## src/rtl/fwft_reader.sv

```systemverilog
// fwft_reader: turns a standard-mode FIFO (data one cycle after the read
// strobe) into a first-word-fall-through interface. A 3-entry ordered
// buffer (head, slot1, slot2) absorbs the read latency. It keeps enough
// words in flight that a consumer popping every cycle sees no bubbles.
module fwft_reader #(
    parameter int DATA_WIDTH = 36
) (
    input  logic                  rd_clk,
    input  logic                  rst,
    input  logic                  fifo_empty,
    input  logic [DATA_WIDTH-1:0] fifo_dout,
    output logic                  fifo_rd_en,
    input  logic                  rd_en,
    output logic [DATA_WIDTH-1:0] dout,
    output logic                  empty,
    output logic [1:0]            level
);

    logic [1:0]            count_q, count_d;
    logic                  inflight_q, inflight_d;
    logic                  empty_q, empty_d;
    logic [DATA_WIDTH-1:0] head_q, head_d;
    logic [DATA_WIDTH-1:0] slot1_q, slot1_d;
    logic [DATA_WIDTH-1:0] slot2_q, slot2_d;

    logic                  pop;
    logic [2:0]            occupancy;
    logic [1:0]            wr_pos;

    // Flow control: a pop needs a held word. The upstream read is issued only
    // while held plus in-flight words leave room, so capture can never overflow.
    // rd_en is deliberately kept out of the read strobe to avoid a long
    // combinational path to the upstream FIFO.
    always_comb begin
        pop        = rd_en && !empty_q;
        occupancy  = {1'b0, count_q} + {2'b00, inflight_q};
        fifo_rd_en = !rst && !fifo_empty && (occupancy < 3'd3);
        wr_pos     = count_q - {1'b0, pop};
    end

    // Next buffer contents: shift on pop, then drop the returning word into
    // the first free position left after that shift.
    always_comb begin
        head_d  = head_q;
        slot1_d = slot1_q;
        slot2_d = slot2_q;
        if (pop) begin
            head_d  = slot1_q;
            slot1_d = slot2_q;
        end
        if (inflight_q) begin
            case (wr_pos)
                2'd0:    head_d  = fifo_dout;
                2'd1:    slot1_d = fifo_dout;
                default: slot2_d = fifo_dout;
            endcase
        end
        count_d    = count_q + {1'b0, inflight_q} - {1'b0, pop};
        inflight_d = fifo_rd_en;
        empty_d    = (count_d == 2'd0);
    end

    // Control state and the visible head word; reset discards any word in flight.
    always_ff @(posedge rd_clk or posedge rst) begin
        if (rst) begin
            count_q    <= 2'd0;
            inflight_q <= 1'b0;
            empty_q    <= 1'b1;
            head_q     <= '0;
        end else begin
            count_q    <= count_d;
            inflight_q <= inflight_d;
            empty_q    <= empty_d;
            head_q     <= head_d;
        end
    end

    // Backing slots hold no meaning while count excludes them, so no reset.
    always_ff @(posedge rd_clk) begin
        slot1_q <= slot1_d;
        slot2_q <= slot2_d;
    end

    assign dout  = head_q;
    assign empty = empty_q;
    assign level = count_q;

endmodule

```

## config.mk

```make
export PLATFORM = ihp-sg13g2
export DESIGN_NAME = fwft_reader
export DESIGN_NICKNAME = d
export VERILOG_FILES = /design/src/rtl/fwft_reader.sv
export SDC_FILE = /design/constraint.sdc
export NUM_CORES = 1
export LEC_CHECK = 0
export BUFFER_PORTS_ARGS = -buffer_cell sg13g2_buf_2
export CAP_MARGIN = 20
export CELL_PAD_IN_SITES_DETAIL_PLACEMENT = 1
export CELL_PAD_IN_SITES_GLOBAL_PLACEMENT = 1
export CORE_ASPECT_RATIO = 0.5
export CORE_UTILIZATION = 44
export DETAILED_ROUTE_END_ITERATION = 6
export HOLD_SLACK_MARGIN = 0.15
export PLACE_DENSITY_LB_ADDON = 0.1
export SLEW_MARGIN = 20
export SYNTH_ARGS = -nofsm -noshare
export SYNTH_HDL_FRONTEND = slang
export SYNTH_SLANG_ARGS = --single-unit
```

## constraint.sdc

```tcl
create_clock -name rd_clk -period 1.3 [get_ports rd_clk]
set_clock_uncertainty 0.2 [all_clocks]
set_input_delay 0.065 -clock rd_clk [delete_from_list [all_inputs] [get_ports rd_clk]]
set_output_delay 0.065 -clock rd_clk [all_outputs]
set_load 0.1 [all_outputs]
```

==> results of run 1 <==
## cell families after synthesis
logic type / Yosys count
muxes: 180
and+or+nand+nor: 15
AOI/OAI and AO/OA: 4
DFF: 112
buffers and inverters: 27
other: 1
xor gates and xnor gates: 4
## final timing paths
kind | startpoint | to | slack, ns | cells after the start
max | empty | slot1_q[31] | -0.05 | 8
min | rd_en | dout[15] | 0.12 | 5
max reg2reg | empty | slot1_q[31] | -0.05 | 8
min reg2reg | slot2_q[28] | slot2_q[28] | 0.14 | 1
max in group asynchronous | rst | dout[15] | 0.23 | 5
min in group asynchronous | rst | dout[5] | 0.37 | 3
## synth_stat cells, types with 2 or more instances
| master | number | share of area, % |
|---|---|---|
| mux2_1 | 180 | 34 |
| inv_1 | 2 | 0.11 |
| xnor2_1 | 4 | 0.60 |
| o21ai_1 | 2 | 0.19 |
| nor2_1 | 3 | 0.23 |
| dfrbpq_1 | 112 | 57 |
| buf_4 | 2 | 0.30 |
| nand2_2 | 3 | 0.34 |
| buf_8 | 5 | 1.2 |
| buf_16 | 9 | 4.2 |
| buf_2 | 7 | 0.66 |
| and2_1 | 2 | 0.19 |
| a22oi_1 | 2 | 0.22 |
## per-layer routing
| layer | vias to the layer above | global-route usage, % |
|---|---|---|
| Metal3 | 20 | 11.0 |
| Metal5 | - | 0 |
| Metal1 | 1925 | - |
| Metal4 | 0 | 0 |
| Metal2 | 1699 | 20.3 |
## registers in the layout, summed over array words and instances (netlist names)
| signal | cells |
|---|---|
| empty | 1 |
| slot2_q | 36 |
| level | 2 |
| inflight_q | 1 |
| dout | 36 |
| slot1_q | 36 |
## metrics by stage
step	area (sq um)	setup WS [ns]	utilization (%)	TNS (ns)	hold slack (ns)
floorplan	10200	-0.235	-	-5.79	-0.00379
global placement	10900	0.00422	51.3	0	-0.00950
detailed placement	10900	-0.0662	51.3	-2.39	-0.00918
CTS	13700	-0.00740	64.5	-0.00772	0.0744
global route	14200	-0.103	66.9	-4.87	0.124
finish	14200	-0.0469	66.9	-0.931	0.124
## critical path, stage by stage (launching register included)
cell	delay [ns]
dfrbpq_2	0.20
nand2_2	0.09
buf_1	0.10
nor3_2	0.08
o21ai_1	0.09
buf_2	0.12
buf_8	0.10
buf_1	0.09
mux2_1	0.15
## power breakdown
| group | switching (mW) | internal [mW] |
|---|---|---|
| registers | 0.607 | 7.08 |
| logic | 3.49 | 3.45 |
| clock network | 1.01 | 1.96 |
| total | 5.11 | 12.5 |
## cell type report
class,instances,share of cell area (%)
Clock buffer,31,5.97
Inverter,3,0.204
Timing Repair Buffer,262,26.8
Sequential cell,112,38.6
Tie cell,72,3.67
Multi-Input combinational cell,203,24.8
## repair_timing
item	CTS	global route
endpoints found under the setup margin	81	88
hold buffers	111	1
gates resized for setup	16	40
endpoints found under the hold margin	116	7
setup buffers	6	19
pin swaps	6	5
==> results_dict.tcl, run 1 <==
set metrics [dict create \
    cts_buffer_depth 2 \
    yosys_warnings 1 \
    highest_layer "Metal4" \
    tritoncts "built" \
    crit_path_max_fanout 5 \
    drive_gt1_share_pct 23.6 \
    ios 80 \
    synth_xor_area_share_pct 0.601 \
    layout_common_cells "mux2_1 (180), dlygate4sd3_1 (111), dfrbpq_1 (108), buf_2 (93), tiehi (72)" \
    synth-seq-area-share_pct 56.8 \
    final_cell_count_no_fill 683 \
    clk_pin_slew_ns 0.03 \
    layout.nets 711 \
    rsz0062_at_grt "true" \
    multi_input_area_sq_mm 0.00353 \
    metal4_length_um 186 \
    start_kind "flip-flop" \
    gr-total-overflow 0 \
    arrival_ns 1.32 \
    clock.fmax_ghz 0.742 \
    drtPass1Iterations 4 \
    drc 0 \
    register_area_sq_mm 0.00549 \
    ir_worst_vdd_mv 12.8 \
    synthToLayoutAreaGrowth_pct 47.6 \
    start_util_pct 45.3 \
    leakage_nw 525 \
    dp.cells 515 \
    grt_pass1_wl_um 29800 \
    track_usage_pct 7.58 \
    violations "max-fanout violations, negative setup slack" \
    detail-route-antenna-nets 0 \
    syn_area_per_cell_sq_um 28.1 \
    synth-compound-area-share_pct 0.413 \
    fin_crit_sh_pct 104 \
    wl_metal3_um 7450 \
    antenna_found_initial 0 \
    route.final.wire_length_um 19500 \
    yosys.area_share.simple_pct 1.58 \
    hold_violations 0 \
    die_y_um 140 \
    timing.final.ws_setup_ns -0.0469 \
    period_needed_ns 1.35 \
    synth_comb_area_leader "multiplexers" \
    metal2Wirelength_um 11800 \
    synth.mux.area_fraction_pct 33.8 \
    worst_pin_slew_ns 0.240 \
    numCtsBuffers 17 \
    cts.sinks 112 \
    place_congestion 0.498 \
    status "finished with violations" \
    antenna-diode-count 0 \
    crit_type "flip-flop to flip-flop" \
    tapCellCount 0 \
    synth_ff_type "dfrbpq_1" \
    netlist_area_sq_mm 0.00965 \
    core_sq_mm 0.0213 \
    clkLatencyLatePin_ns 0.30 \
    nFillCells 1138 \
    rows 27 \
    cts-htree-levels 4 \
    post_drt_wl_per_cell_um 28.5 \
    max_cap_viol_count 0 \
    drtIter0Drc 127 \
    vias 3644 \
    die_x_um 244 \
    dieArea_sq_mm 0.0342 \
    hold_path.class "primary input to flip-flop" \
    grt_pass1_vias 4135 \
    grt_max_degree 17 \
    postSynthCellCount 343 \
    required_ns 1.27 \
    finalSetupViolCount 62 \
    dp_hpwl_um 13000 \
    ys_ff_latch 112 \
    power_density_mw_per_mm2 1240 \
    critPathCaptureType "flip-flop" \
    synth_cell_types 23 \
    finalPower_mw 17.6 \
    port_buffers 79 \
    drv_fanout 1 \
    final_common_cell "mux2_1" \
    via_per_inst 5.34 \
    root_buffer "buf_8" \
    slew_headroom_pct 90.4 \
    slew_viol_final 0 \
]
Power figures use the tool's default switching activity.
==> run 2, diff against run 1 <==
ABC_AREA = 1   (was unset)
CORE_UTILIZATION = 42   (was 44)
==> run 2 against run 1 <==
Critical endpoint is now slot1_q[24]. Clock power grew 2%. Flip-flop and latch count did not move. Routed wire length increased by 27%. Register-to-register slack hardly changed. Non-clock buffer count up 80. The flow still finishes with violations (max-fanout violations, negative setup slack). Hold slack got worse by 0.090 ns. Worst setup slack worse by 0.0034 ns.
==> results_dict.tcl, run 2 <==
set metrics [dict create \
    cts-htree-levels 4 \
    cp_num_buf_inv 3 \
    hp-start "rd_en" \
    syn_area_per_cell_sq_um 15.9 \
    antenna-diode-count 0 \
    timing.final.ws_setup_ns -0.0502 \
    period_needed_ns 1.35 \
    ir_worst_vdd_mv 14.7 \
    post_drt_wl_per_cell_um 23.5 \
    worst_pin_slew_ns 0.234 \
    tapCellCount 0 \
    crit_type "flip-flop to flip-flop" \
    yosys-top-cells-count "nand2_1 (147), dfrbpq_1 (112), nand3_1 (73)" \
    clk_pin_slew_ns 0.03 \
    final_common_cell "dlygate4sd3_1" \
    arrival_ns 1.33 \
    leakage_nw 557 \
    holdPathEnd "slot1_q[34]" \
    path_cells "nand2_2, nor2_2, xnor2_1, buf_8, nand2_2, buf_8, buf_2, nand2_1, nand2_1, nand2_1" \
    detail-route-antenna-nets 0 \
    synth_top_cells_by_area "dfrbpq_1 (53%), nand2_1 (10%), nand3_1 (6.4%)" \
    clkLatencyLatePin_ns 0.30 \
    rr_startpoint "empty" \
    rows 29 \
    netlist_area_sq_mm 0.0104 \
    drc 0 \
    grt_max_degree 17 \
    track_usage_pct 8.55 \
    grt_pass1_wl_um 38600 \
    core_sq_mm 0.0244 \
    critical_path.max_stage_delay_ns 0.20 \
    yosysTopAreaCellShare_pct 52.6 \
    synth_cell_types 22 \
    gr-total-overflow 0 \
    slew_headroom_pct 90.7 \
    yosysTopAreaCell "dfrbpq_1" \
    drv_fanout 1 \
    drtPass1Iterations 4 \
    synth_ff_type "dfrbpq_1" \
    finalPower_mw 17.5 \
    port_buffers 79 \
    grt_pass1_vias 5829 \
    hold_path.class "primary input to flip-flop" \
    cts.sinks 112 \
    design_area_sq_mm 0.0159 \
    numCtsBuffers 17 \
    critPathCaptureType "flip-flop" \
    r2r_slack_ns -0.05 \
    r2r_cells 10 \
    path_common_cell "nand2_1" \
    nFillCells 1573 \
    via_per_inst 5.14 \
    cts_buffer_depth 2 \
    clock.fmax_ghz 0.741 \
    cp_slowest_cell "dfrbpq_2" \
    rsz0062_at_grt "true" \
    min_path_cells 5 \
    max_cap_viol_count 0 \
    layout_common_cells "dlygate4sd3_1 (141), nand2_1 (127), buf_2 (109), dfrbpq_1 (108), nand3_1 (73)" \
    ios 80 \
    dpl_cell_area_sq_mm 0.0121 \
    fin_crit_sh_pct 104 \
    hold_violations 0 \
    r2r_end "slot1_q[24]" \
    drive_gt1_share_pct 23.2 \
    violations "max-fanout violations, negative setup slack" \
    postSynthCellCount 657 \
    slew_viol_final 0 \
    power_density_mw_per_mm2 1100 \
    tns_ns -0.613 \
    synth-seq-area-share_pct 52.6 \
    tritoncts "built" \
    die_x_um 258 \
    vias 5416 \
    antenna_found_initial 0 \
    fin_util_pct 65.5 \
    crit_path_max_fanout 8 \
    layout.nets 1080 \
    start_kind "flip-flop" \
    yosysMostFrequentCell "nand2_1" \
    status "finished with violations" \
    dieArea_sq_mm 0.0378 \
    dp_hpwl_um 15800 \
    place_congestion 0.482 \
    yosys_warnings 1 \
    start_util_pct 42.8 \
    crit_cells 10 \
    root_buffer "buf_8" \
    drtIter0Drc 260 \
    ys_ff_latch 112 \
    die_y_um 146 \
    synthToLayoutAreaGrowth_pct 52.9 \
    finalSetupViolCount 46 \
    route.final.wire_length_um 24800 \
    cpLargestDelayFamily "simple AND/OR/NAND/NOR gates" \
    required_ns 1.28 \
]
-- run 2: cell count changes after synthesis, sizes merged, moves of 2 or more --
cell,before,now
nor2b,0,73
mux2,180,0
and2,2,0
inv,3,44
a21oi,0,72
buf,24,49
a22oi,2,0
o21ai,2,38
nand2,3,186
nand3,1,73
-- run 2: timing repair --
action,CTS,global route
cloned,0,0
pin swaps,6,6
hold buffers,136,6
endpoints found under the setup margin,91,109
setup buffers,9,11
endpoints found under the hold margin,152,9
gates resized for setup,20,63
-- run 2: per-stage QoR --
step | hold slack [ns] | std cells | setup slack (ns)
final | 0.0338 | 1053 | -0.0502
after global routing | 0.0624 | 1053 | -0.119
after CTS | -0.222 | 1039 | -0.0304
after detailed placement | -0.00521 | 862 | -0.0565
after global placement | -0.0113 | 862 | -0.00231
after floorplan | -0.00829 | 728 | -0.154
-- run 2: worst max-delay path by stage --
stage / from / to
6_report: empty / slot1_q[24]
5_1_grt: empty / slot1_q[24]
4_1_cts: empty / slot2_q[31]
3_5_place_dp: empty / slot2_q[31]
3_3_place_gp: empty / slot2_q[31]
2_1_floorplan: level[0] / inflight_q
-- run 2: worst register-to-register path, stage delays in order, from the launching register on --
cell	delay (ns)
dfrbpq_2	0.20
nand2_2	0.08
nor2_2	0.06
xnor2_1	0.11
buf_8	0.11
nand2_2	0.08
buf_8	0.11
buf_2	0.10
nand2_1	0.05
nand2_1	0.07
nand2_1	0.05
-- run 2: routing by layer --
metal   wire length (um)  GRT usage [%]  vias to the layer above
Metal5                 0              0                        -
Metal1                 -              -                     2921
Metal3              9500           12.4                       43
Metal2             15100           22.9                     2452
Metal4               225              0                        0
-- run 2: power by group --
part	total (mW)	switching (mW)	internal, mW
Combinational	7.29	3.96	3.33
Sequential	7.20	0.445	6.76
Clock	3.02	1.05	1.97
-- run 2: layout make-up --
| type | instances | area (sq um) | area share, % |
|---|---|---|---|
| Multi-Input combinational cell | 451 | 4000 | 25.1 |
| Clock buffer | 32 | 858 | 5.38 |
| Inverter | 44 | 249 | 1.56 |
| Timing Repair Buffer | 342 | 4820 | 30.2 |
| Sequential cell | 112 | 5490 | 34.5 |
| Tie cell | 72 | 523 | 3.28 |
-- run 2: logic make-up after synthesis --
logic type                after synthesis  share of synthesized area [%]
and+or+nand+nor                       338                           27.5
DFF                                   112                           52.6
AOI/OAI and AO/OA                     110                           9.57
xor gates and xnor gates                3                          0.418
other                                   1                         0.0696
buffers and inverters                  93                           9.81
==> run 3, diff against run 2 <==
CAP_MARGIN = unset   (was 20)
CORE_UTILIZATION = 40   (was 42)
==> run 3 against run 2 <==
The flow still finishes with violations (max-fanout violations, negative setup slack). Hold slack better by 0.063 ns. First-iteration DRC count up 28%. Critical path type unchanged. Flip-flop and latch count unchanged. Utilization up 2.6 points. Fmax down 7.6%. Highest routed layer unchanged. Largest power group unchanged. Die area up 4.1%. Count of clock-buffer cells in the layout unchanged. Non-clock buffer count down 16. Via count up 4.9%. Combinational power up 18%. Global-route usage down 0.22 points. Register-to-register slack worse by 0.11 ns.
==> results_dict.tcl, run 3 (synthesis gave the netlist of run 2 again) <==
set metrics [dict create \
    grt_pass1_wl_um 38700 \
    pre_cts_ws_ns -0.148 \
    crit_type "flip-flop to flip-flop" \
    port_buffers 79 \
    power_density_mw_per_mm2 1110 \
    core_sq_mm 0.0250 \
    slew_headroom_pct 89.4 \
    path_cells "nand2_2, nor2_2, xnor2_1, buf_4, nand2_2, buf_16, buf_8, buf_8, nand3_1, nand2_1" \
    max_cap_viol_count 0 \
    place_congestion 0.467 \
    drtPass1Iterations 4 \
    slew_viol_final 0 \
    fin_util_pct 68.0 \
    status "finished with violations" \
    grt_max_degree 17 \
    drv_fanout 1 \
    tns_ns -9.31 \
    fin_crit_sh_pct 112 \
    start_util_pct 41.7 \
    detail-route-antenna-nets 0 \
    period_needed_ns 1.46 \
    r2r_cells 10 \
    start_kind "flip-flop" \
    rsz0062_at_grt "true" \
    arrival_ns 1.45 \
    min_path_cells 6 \
    finalSetupViolCount 108 \
    timing.final.ws_setup_ns -0.161 \
    metal2Wirelength_um 17900 \
    numCtsBuffers 17 \
    violations "max-fanout violations, negative setup slack" \
    cp_slowest_cell "dfrbpq_2" \
    cts-htree-levels 4 \
    clk_pin_slew_ns 0.03 \
    final_cell_count_no_fill 1037 \
    cpLargestDelayFamily "buffers and inverters" \
    critPathCaptureType "flip-flop" \
    dp_hpwl_um 15700 \
    route.final.wire_length_um 29000 \
    via_per_inst 5.48 \
    cts_buffer_depth 2 \
    die_y_um 149 \
    crit_cells 10 \
    layout.nets 1064 \
    metal4_length_um 603 \
    clkLatencyLatePin_ns 0.30 \
    synthToLayoutAreaGrowth_pct 63.0 \
    critical_path.max_stage_delay_ns 0.19 \
    rows 29 \
    dieArea_sq_mm 0.0393 \
    ir_worst_vdd_mv 18.6 \
    vias 5680 \
    gr-total-overflow 0 \
    antenna-diode-count 0 \
    leakage_nw 573 \
    cts.sinks 112 \
    worst_pin_slew_ns 0.265 \
    track_usage_pct 8.32 \
    design_area_sq_mm 0.0170 \
    root_buffer "buf_8" \
    nFillCells 1502 \
    antenna_found_initial 0 \
    wl_metal3_um 10500 \
    finalPower_mw 18.9 \
    tapCellCount 0 \
    ios 80 \
    cp_num_buf_inv 4 \
    crit_path_max_fanout 7 \
    drtIter0Drc 333 \
    hold_ws_ns 0.0973 \
    dp.cells 862 \
    highest_layer "Metal4" \
    tritoncts "built" \
    drive_gt1_share_pct 35.9 \
    hold_path.class "primary input to flip-flop" \
    required_ns 1.29 \
    die_x_um 263 \
    final_common_cell "nand2_2" \
    layout_common_cells "nand2_2 (128), dlygate4sd3_1 (124), dfrbpq_1 (108), buf_2 (98), nand3_1 (73)" \
    dpl_cell_area_sq_mm 0.0121 \
    drc 0 \
    hold_violations 0 \
    grt_pass1_vias 5790 \
    post_drt_wl_per_cell_um 28.0 \
    clock.fmax_ghz 0.684 \
]
==> run 3: cell count changes in the layout (fill, tap and decap cells not counted), moves of 2 or more <==
| cell | before | now |
|---|---|---|
| nand2_2 | 59 | 128 |
| nor2b_2 | 1 | 28 |
| nand2_1 | 127 | 58 |
| a21oi_1 | 72 | 47 |
| buf_8 | 32 | 34 |
| buf_4 | 7 | 1 |
| buf_2 | 109 | 98 |
| buf_1 | 61 | 54 |
| dlygate4sd3_1 | 141 | 124 |
| nor2b_1 | 72 | 45 |
| buf_16 | 24 | 47 |
| a21oi_2 | 0 | 25 |
==> run 3: path summary, 6_finish.rpt <==
| path | from | end | slack (ns) |
|---|---|---|---|
| worst max register to register | empty | slot1_q[34] | -0.16 |
| min in group asynchronous | rst | dout[0] | 0.38 |
| worst max-delay path | empty | slot1_q[34] | -0.16 |
| max in group asynchronous | rst | dout[32] | 0.24 |
| worst min register to register | slot2_q[22] | slot1_q[22] | 0.17 |
| worst min-delay path | rd_en | dout[33] | 0.1 |
==> run 3: area by class of cell <==
class / instances / area [sq um] / area share [%]
clock buffers: 32 / 858 / 5.05
inverters: 44 / 249 / 1.46
multi-input cells: 451 / 4480 / 26.4
flip-flops and latches: 112 / 5490 / 32.3
tie cells: 72 / 523 / 3.07
repair buffers: 326 / 5400 / 31.7
==> run 3: layer usage <==
| layer | GRT usage (%) | up-vias |
|---|---|---|
| Metal1 | - | 2881 |
| Metal2 | 22.5 | 2711 |
| Metal3 | 12.0 | 88 |
| Metal4 | 0 | 0 |
| Metal5 | 0 | - |
==> run 3: repair_timing <==
item / CTS / global route
gates resized for setup: 79 / 186
setup buffers: 16 / 8
setup endpoints to repair: 107 / 111
pin swaps: 15 / 27
cloned: 0 / 0
hold buffers: 120 / 4
endpoints found under the hold margin: 119 / 8
==> run 3: power breakdown <==
part | switching, mW | internal, mW
combinational | 4.49 | 4.09
clock | 1.09 | 1.97
sequential | 0.464 | 6.76
total | 6.05 | 12.8
==> run 3: tightest hold or removal path: stages <==
cell	delay (ns)
buf_2	0.07
nand2_2	0.06
buf_2	0.15
a21oi_1	0.09
nor2b_2	0.08
a21oi_2	0.03
